<file path="config.mk">
export PLATFORM = ihp-sg13g2
export DESIGN_NAME = wormhole_port_scheduler
export DESIGN_NICKNAME = d
export VERILOG_FILES = /design/src/rtl/wormhole_port_scheduler_pkg.sv /design/src/rtl/wormhole_port_scheduler_rr_pick5.sv /design/src/rtl/wormhole_port_scheduler.sv
export SDC_FILE = /design/constraint.sdc
export NUM_CORES = 1
export LEC_CHECK = 0
export BUFFER_PORTS_ARGS = -buffer_cell sg13g2_buf_2
export CORE_MARGIN = 20
export CORE_UTILIZATION = 53
export CTS_CLUSTER_SIZE = 6
export DETAILED_ROUTE_END_ITERATION = 7
export PLACE_DENSITY_LB_ADDON = 0.25
export SETUP_SLACK_MARGIN = 0.3
export SLEW_MARGIN = 10
export SYNTH_ARGS = -nofsm -noshare
export SYNTH_HDL_FRONTEND = slang
export SYNTH_HIERARCHICAL = 1
export SYNTH_SLANG_ARGS = --single-unit
</file>
<file path="constraint.sdc">
create_clock -name clk -period 3.3 [get_ports clk]
set_input_delay 0.66 -clock clk [delete_from_list [all_inputs] [get_ports clk]]
set_output_delay 0.66 -clock clk [all_outputs]
set_load 0.02 [all_outputs]
</file>
<file path="src/rtl/wormhole_port_scheduler_pkg.sv">
// wormhole_port_scheduler_pkg: flit types, port indices and scheduler states
package wormhole_port_scheduler_pkg;
  localparam logic [2:0] FLIT_HEADER = 3'b001;
  localparam logic [2:0] FLIT_BODY = 3'b010;
  localparam logic [2:0] FLIT_TAIL = 3'b100;
  localparam int PORT_L = 0;
  localparam int PORT_N = 1;
  localparam int PORT_E = 2;
  localparam int PORT_W = 3;
  localparam int PORT_S = 4;
  typedef enum logic {IDLE, ACTIVE} state_t;
endpackage

</file>
<file path="src/rtl/wormhole_port_scheduler_rr_pick5.sv">
// rr_pick5: combinational round-robin pick of the first eligible input after i_ptr
module rr_pick5 #(
  parameter int N = 5,
  parameter int PW = $clog2(N)
) (
  input  logic [N-1:0]  i_elig,
  input  logic [PW-1:0] i_ptr,
  output logic [N-1:0]  o_win,
  output logic          o_found
);
  logic [PW-1:0] w_i;
  // scan ptr+1, ptr+2, ... modulo N and keep the first hit
  always_comb begin
    o_win = '0;
    o_found = 1'b0;
    w_i = '0;
    for (int k = 1; k <= N; k++) begin
      w_i = PW'((int'(i_ptr) + k) % N);
      if (!o_found && i_elig[w_i]) begin
        o_win[w_i] = 1'b1;
        o_found = 1'b1;
      end
    end
  end
endmodule

</file>
<file path="src/rtl/wormhole_port_scheduler.sv">
// wormhole_port_scheduler: per-output wormhole lock with round-robin header arbitration; optional WORMHOLE_TIMEOUT_EN forces release after a stall
module wormhole_port_scheduler
  import wormhole_port_scheduler_pkg::*;
#(
  parameter int NUM_PORTS = 5,
  parameter int LEN_W = 12,
  parameter int TIMEOUT = 1023
) (
  input  logic                       clk,
  input  logic                       rst,
  input  logic [NUM_PORTS-1:0]       req_i,
  input  logic [3*NUM_PORTS-1:0]     flit_id_i,
  input  logic [LEN_W*NUM_PORTS-1:0] length_i,
  input  logic                       out_ready_i,
  output logic [NUM_PORTS-1:0]       grant_o,
  output logic [NUM_PORTS-1:0]       sel_o,
  output logic                       busy_o,
  output logic [LEN_W-1:0]           flits_left_o,
  output logic                       timeout_o
);
  localparam int PW = $clog2(NUM_PORTS);
  state_t r_state;
  logic [PW-1:0] r_owner, r_rr, w_idx;
  logic [LEN_W-1:0] r_cnt, w_len;
  logic [NUM_PORTS-1:0] w_elig, w_win;
  logic w_found, w_fire, w_expire;
  // only header flits may compete; note the winner's index and length
  always_comb begin
    w_elig = '0;
    w_idx = '0;
    w_len = '0;
    for (int i = 0; i < NUM_PORTS; i++) begin
      w_elig[i] = req_i[i] && flit_id_i[3*i +: 3] == FLIT_HEADER;
      if (w_win[i]) begin
        w_idx = PW'(i);
        w_len = length_i[LEN_W*i +: LEN_W];
      end
    end
  end
  rr_pick5 #(.N(NUM_PORTS)) u_pick (
    .i_elig(w_elig),
    .i_ptr(r_rr),
    .o_win(w_win),
    .o_found(w_found)
  );
  assign w_fire = r_state == ACTIVE && req_i[r_owner] && out_ready_i;
  assign grant_o = w_fire ? NUM_PORTS'(1) << r_owner : '0;
  assign sel_o = r_state == ACTIVE ? NUM_PORTS'(1) << r_owner : '0;
  assign busy_o = r_state == ACTIVE;
  assign flits_left_o = r_cnt;
`ifdef WORMHOLE_TIMEOUT_EN
  localparam int SW = $clog2(TIMEOUT + 1);
  logic [SW-1:0] r_stall;
  logic r_to;
  assign w_expire = r_state == ACTIVE && !w_fire && r_stall == SW'(TIMEOUT - 1);
  assign timeout_o = r_to;
  // count consecutive grantless locked cycles and pulse on forced release
  always_ff @(posedge clk) begin
    r_stall <= (rst || r_state == IDLE || w_fire || w_expire) ? '0 : r_stall + 1'b1;
    r_to <= !rst && w_expire;
  end
`else
  localparam int unused_timeout = TIMEOUT;
  assign w_expire = 1'b0;
  assign timeout_o = 1'b0;
`endif
  // lock on a winning header, count flits down, release on last flit or expiry
  always_ff @(posedge clk) begin
    if (rst) begin
      r_state <= IDLE;
      r_owner <= '0;
      r_rr <= PW'(NUM_PORTS - 1);
      r_cnt <= '0;
    end else if (r_state == IDLE) begin
      if (w_found) begin
        r_owner <= w_idx;
        r_cnt <= w_len == '0 ? LEN_W'(1) : w_len;
        r_state <= ACTIVE;
      end
    end else if (w_fire) begin
      r_cnt <= r_cnt - 1'b1;
      if (r_cnt == LEN_W'(1)) begin
        r_state <= IDLE;
        r_rr <= r_owner;
      end
    end else if (w_expire) begin
      r_state <= IDLE;
      r_rr <= r_owner;
      r_cnt <= '0;
    end
  end
endmodule

</file>
==> metrics.md, run 1 <==
| Metric | Value |
|---|---|
| Setup repair after global routing missed its margin | `false` |
| Min cycle time layout | `2.767 ns` |
| Residual DRC | `0` |
| Largest net degree at the start of global routing | `9` |
| FMAX | `0.3615 GHz` |
| Clock skew | `0.008110 ns` |
| Synth warn | `4` |
| Initial DRC Count | `280` |
| Root Driver | `buf_4` |
| Final hold vios | `0` |
| # IOs | `107` |
| CORE AREA | `0.008491 mm2` |
| Cells after Synth | `386` |
| Post-route setup slack | `0.5334 ns` |
| Main synth FF type | `dfrbpq_1` |
| ANT nets after route | `0` |
| CTS tree | `done` |
| Outcome | `complete, no violations` |
| CTS buffer count | `5` |
| Top sig layer | `Metal4` |
| Min-Delay Path Class | `reg2reg` |
| Via count | `3171` |
| Total Wirelength | `12.65 mm` |
| Congestion Overflow GR | `0` |
| Starting density of the core | `0.5487` |
| DR WL/cell | `23.65 um` |
| CP Class | `in2reg` |
| Share of cells above drive strength 1 | `0.2467` |
| Most instantiated cells after synthesis | `inv_1 (39), nand2_1 (35), a21oi_1 (32), o21ai_1 (32), nor2_1 (29)` |
| Max-Cap Viols | `0` |
| Synthesized area | `0.004659 mm2` |
| Slew headroom | `0.8639` |
| Reg clk slew, reported paths | `0.04 ns` |
| Slew @ Worst Pin | `0.3413 ns` |
| Post-synth top area cell | `dfrbpq_1` |
| CTS Buffer Depth | `2` |
| Max-fanout violation count | `0` |
| Later-pin clock latency in the skew report | `0.19 ns` |
| Critical Path RT | `3.36 ns` |
| Die X | `133.8 um` |
| Area of the die | `0.01789 mm2` |
| 1st-pass router iterations | `4` |
| Sequential fraction of the synthesis area | `0.1998` |
| Fin crit share | `0.8384` |
| Synth Area per Inst | `12.07 um2` |
| DP Worst Slack | `0.1949 ns` |
| Setup TNS | `0 ns` |
| Deepest level of the CTS H-tree | `2` |
| N_taps | `0` |
| Top cell type's share of synthesized area | `0.1998` |
| Drt via density | `5.927` |
| Vias in the first global route | `3141` |
| CP Capture Type | `register` |
| Synth unique cells | `38` |
| Antenna fix cells | `0` |
| Critical path arrival | `2.83 ns` |
| Clk sinks | `19` |
| Metal3 wire len | `5.975 mm` |
| Row Count | `24` |
| Peak supply drop | `1.404 mV` |
| Final setup fails | `0` |
| Most common cell in the synthesized netlist | `inv_1` |
| Yosys reg bits | `19` |
| Port-buffer cells | `105` |
| Ranking of synthesized cells by area | `dfrbpq_1 (20%), a21oi_1 (6.2%), o21ai_1 (6.2%), a221oi_1 (5.6%), nand2_1 (5.5%)` |
| Slew Viols, Final | `0` |
| DR WL Metal4 | `516 um` |
| Wire length on Metal2 | `6.161 mm` |
| Global-route wire length before repair | `19.02 mm` |
| Pwr Density | `120.6 mW/mm2` |
| Crit start category | `input port` |
| Initial antenna violation count | `0` |
| Die height | `133.8 um` |
| Gpl congestion | `0.6254` |
| Layout net count | `619` |
| Crit Path Max Fanout | `8` |
| DP HPWL | `10.57 mm` |
| LEAKAGE | `196.8 nW` |
| Area Growth Syn to Fin | `22.31%` |
| Post-CTS Hold Fix Bufs | `0` |
| GRT Util Overall | `0.09351` |
path summary, 6_finish.rpt:
path	from	endpoint	slack, ns	cells past startpoint
setup reg to reg	r_rr[1]$_SDFFE_PP0P_	flits_left_o[0]$_SDFFE_PP0P_	0.62	16
setup / recovery	req_i[1]	flits_left_o[0]$_SDFFE_PP0P_	0.53	16
hold reg to reg	r_owner[1]$_SDFFE_PP0P_	r_rr[1]$_SDFFE_PP0P_	0.32	2
hold / removal	r_owner[1]$_SDFFE_PP0P_	r_rr[1]$_SDFFE_PP0P_	0.32	2
power breakdown:
part | total (mW) | internal, mW | switching (mW)
Combinational | 0.230 | 0.0986 | 0.132
Sequential | 0.348 | 0.335 | 0.0134
Clock | 0.109 | 0.0566 | 0.0525
Total | 0.687 | 0.490 | 0.197
worst max-delay path, cell delays in order:
cell	delay, ns
buf_2	0.06
inv_1	0.04
nor4_1	0.15
buf_2	0.16
mux2_2	0.13
nand2b_1	0.08
nand4_1	0.17
nand2b_1	0.13
a221oi_1	0.31
buf_1	0.20
buf_2	0.14
a221oi_1	0.10
a22oi_1	0.12
and4_1	0.16
nand4_1	0.12
o21ai_1	0.11
sequential cells by signal, summed over array words and instances (netlist names):
name,count
busy_o,1
r_rr,3
flits_left_o,12
r_owner,3
cell type report:
type | instances | area (um2)
repair buffers | 154 | 1317
clock buffers | 5 | 72.58
multi-input cells | 296 | 3008
inverters | 40 | 219.5
clock inverters | 1 | 5.443
tie cells | 20 | 145.2
flip-flops and latches | 19 | 930.8
fillers | 500 | 2792
what timing repair did:
item | in CTS | in global routing
resized for setup | 0 | 6
endpoints found under the setup margin | 0 | 9
setup buffers | 0 | 8
metal layers:
layer / GRT usage / up-vias
Metal1: - / 1646
Metal2: 0.2269 / 1420
Metal3: 0.1558 / 105
Metal4: 0 / 0
Metal5: 0 / -
layout by cell type (no fill, tap or decap):
cell type and n:
a21o_1 7, a21oi_1 32, a221oi_1 18, a22oi_1 16, and2_1 7, and3_1 1
and4_1 3, buf_1 44, buf_2 110, buf_4 5, dfrbpq_1 19, inv_1 40
inv_2 1, mux2_1 6, mux2_2 1, nand2_1 35, nand2b_1 14, nand2b_2 2
nand3_1 17, nand3b_1 10, nand4_1 3, nor2_1 29, nor2_2 1, nor2b_1 16
nor2b_2 3, nor3_1 12, nor3_2 4, nor4_1 11, nor4_2 5, o21ai_1 32
or2_1 6, or3_1 2, or4_1 2, tiehi 19, tielo 1, xnor2_1 1
through the flow:
step           hold slack, ns  power [mW]    util  std cells  instance area, um2
2_1_floorplan          0.3054      0.4946       -        404                4790
3_3_place_gp           0.3003      0.5716  0.6506        521                5525
3_5_place_dp           0.3114      0.5754  0.6506        521                5525
4_1_cts                0.3224      0.6856  0.6598        527                5603
5_1_grt                0.3469      0.7253  0.6712        535                5699
6_report               0.3195      0.6875  0.6712        535                5699
cell families after synthesis:
kind of cell    after synthesis  share of synthesized area
compound gates              105                     0.2371
other cells                   2                   0.003116
simple gates                183                     0.3708
buf+inv                      69                     0.1585
mux                           7                    0.02765
flops                        19                     0.1998
xor+xnor                      1                   0.003116
Note: power is estimated with default switching activity, not from simulation.
==> run 2: changes to the inputs <==
CORE_UTILIZATION = 48   (was 53)
clock period = 2.3 ns   (was 3.3 ns; I/O delays follow)
==> run 2 against run 1 <==
Effect of this change: the flow now finishes with violations (setup timing); combinational power rose by 76%; register-to-register slack got worse by 0.70 ns; global-route usage increased by 0.42 points; largest cell class unchanged.
==> metrics.md, run 2 (same netlist as run 1, synthesis figures left out) <==
| Metric | Value |
|---|---|
| Outcome | `finished, violations left` |
| Failing checks | `setup timing` |
| Post-CTS Hold Fix Bufs | `0` |
| Vias in the first global route | `3484` |
| Filler cells | `476` |
| Critical Path RT | `2.36 ns` |
| Starting density of the core | `0.5035` |
| Slew Viols, Final | `0` |
| Clock skew | `0.005946 ns` |
| DR WL/cell | `23.33 um` |
| DP HPWL | `11.34 mm` |
| Final hold vios | `0` |
| Crit Path Max Fanout | `5` |
| Max-fanout violation count | `0` |
| CTS buffer count | `5` |
| Gpl congestion | `0.6163` |
| Setup repair after global routing missed its margin | `true` |
| Layout net count | `705` |
| Port-buffer cells | `105` |
| Area Growth Syn to Fin | `46.57%` |
| Min-Delay Path Class | `reg2reg` |
| Min cycle time layout | `2.465 ns` |
| N_taps | `0` |
| Switching Share | `0.2944` |
| Clk sinks | `19` |
| Antenna fix cells | `0` |
| Slew @ Worst Pin | `0.2847 ns` |
| # IOs | `107` |
| Post-route setup slack | `-0.1650 ns` |
| Congestion Overflow GR | `0` |
| CTS Buffer Depth | `2` |
| ANT nets after route | `0` |
| Initial antenna violation count | `0` |
| 1st-pass router iterations | `5` |
| Pint | `749.5 uW` |
| DR WL Metal4 | `682 um` |
| Crit-path cells | `buf_16, inv_8, nor4_2, buf_2, buf_8, mux2_1, nor3_2, a221oi_1, a22oi_1, a221oi_1, o21ai_1, buf_2, or2_1, a221oi_1, nor4_2, buf_2, nand3b_1, or4_1, o21ai_1` |
| Comb power frac | `0.381` |
| Min Hold Slack | `0.3207 ns` |
| Wire length on Metal2 | `7.321 mm` |
| Reg clk slew, reported paths | `0.04 ns` |
| Reg2reg path depth | `15` |
| Hold EP | `r_owner[1]$_SDFFE_PP0P_` |
| Deepest level of the CTS H-tree | `2` |
| Register Area | `930.8 um2` |
| Residual DRC | `0` |
| Delay-heaviest family, CP | `compound AO/OA/AOI/OAI gates` |
| CP bufs+invs | `6` |
| Leading cell type in the layout, fill and taps excluded | `buf_2` |
| FMAX | `0.4057 GHz` |
| Pwr Density | `155.6 mW/mm2` |
| Later-pin clock latency in the skew report | `0.19 ns` |
| Crit-path max cell delay | `0.17 ns` |
| Min-Delay Startpoint | `r_owner[1]$_SDFFE_PP0P_` |
| R2R Path Start | `r_rr[0]$_SDFFE_PP0P_` |
| Row Count | `25` |
| Final setup fails | `13` |
| CTS tree | `done` |
| Largest net degree at the start of global routing | `9` |
| Max-Cap Viols | `0` |
| Die height | `138.5 um` |
| Final Cell Area | `0.006829 mm2` |
| Flop2flop setup slack | `-0.08 ns` |
| Area of the multi-input gates | `0.003177 mm2` |
| Area of the die | `0.01919 mm2` |
| Die X | `138.5 um` |
| Critical path arrival | `2.53 ns` |
| Total Wirelength | `14.49 mm` |
| Design Power | `1.063 mW` |
| NetSw | `312.8 uW` |
| Hold Path Depth | `2` |
| GRT Util Overall | `0.09766` |
| Critical Path Slowest Stage Cell | `a22oi_1` |
| Peak supply drop | `3.889 mV` |
| Global-route wire length before repair | `21.90 mm` |
| Clk network pwr share | `0.148` |
| Root Driver | `buf_4` |
| Crit start category | `input port` |
| Commonest non-fill, non-tap cells in the layout | `buf_2 (118), buf_1 (104), inv_1 (34), nand2_1 (33), o21ai_1 (32)` |
| Sequential Power Share | `0.470` |
| Slew headroom | `0.8865` |
| CP Capture Type | `register` |
| Initial DRC Count | `254` |
| CORE AREA | `0.009253 mm2` |
| LEAKAGE | `193.2 nW` |
| Max reg flops | `12` |
| Crit. path cell count | `19` |
| Via count | `3652` |
| Share of cells above drive strength 1 | `0.3060` |
| CP Class | `in2reg` |
| Fin crit share | `1.072` |
| Metal3 wire len | `6.424 mm` |
| Drt via density | `5.881` |
| Worst r2r dst | `flits_left_o[0]$_SDFFE_PP0P_` |
| Placed cell area | `0.006080 mm2` |
run 2: cell count changes in the layout (fill, tap and decap cells not counted), sizes merged:
cell / before / now
buf: 159 / 245
run 2: worst max-delay path by stage:
stage	from	endpoint	slack, ns
finish	flit_id_i[3]	flits_left_o[0]$_SDFFE_PP0P_	-0.17
global route	flit_id_i[3]	flits_left_o[0]$_SDFFE_PP0P_	-0.26
CTS	flit_id_i[3]	flits_left_o[0]$_SDFFE_PP0P_	-0.003
detailed placement	req_i[0]	flits_left_o[0]$_SDFFE_PP0P_	-0.31
global placement	req_i[0]	flits_left_o[0]$_SDFFE_PP0P_	-0.31
floorplan	flit_id_i[11]	flits_left_o[0]$_SDFFE_PP0P_	0.009
run 2: power by group through the flow:
stage	clock network (mW)	logic (mW)	registers, mW
after detailed placement	0	0.356	0.504
after global routing	0.173	0.438	0.502
final	0.158	0.405	0.500
after CTS	0.160	0.381	0.499
after floorplan	0	0.198	0.514
after global placement	0	0.349	0.503
run 2: per-layer routing:
layer / global-route usage / share of wire
Metal2: 0.2432 / 0.51
Metal3: 0.1563 / 0.44
Metal4: 0.001932 / 0.047
Metal5: 0 / 0.0039
run 2: repair_timing:
item	4_1_cts	5_1_grt
setup buffers	21	16
resized for setup	33	24
pin swaps	30	30
endpoints found under the setup margin	14	16
run 2: worst register-to-register path, delay by kind of cell, from the launching register on:
family	cells	stage delay, ns
simple gates	6	0.79
buf+inv	3	0.37
flops	1	0.27
compound gates	6	0.84
run 2: final cells by class:
cell class,count,share of cell area
inverters,40,0.03746
repair buffers,240,0.3284
clock inverters,1,0.0007970
multi-input cells,296,0.4652
flip-flops and latches,19,0.1363
tie cells,20,0.02125
clock buffers,5,0.01063
run 2: metrics by stage:
| stage | TNS, ns | worst slack, ns | utilization | std cells |
|---|---|---|---|---|
| 2_1_floorplan | 0 | 0.009143 | - | 404 |
| 3_3_place_gp | -2.194 | -0.3110 | 0.6571 | 578 |
| 3_5_place_dp | -2.735 | -0.3089 | 0.6571 | 578 |
| 4_1_cts | -0.002634 | -0.002634 | 0.7096 | 605 |
| 5_1_grt | -2.665 | -0.2554 | 0.7380 | 621 |
| 6_report | -1.051 | -0.1650 | 0.7380 | 621 |
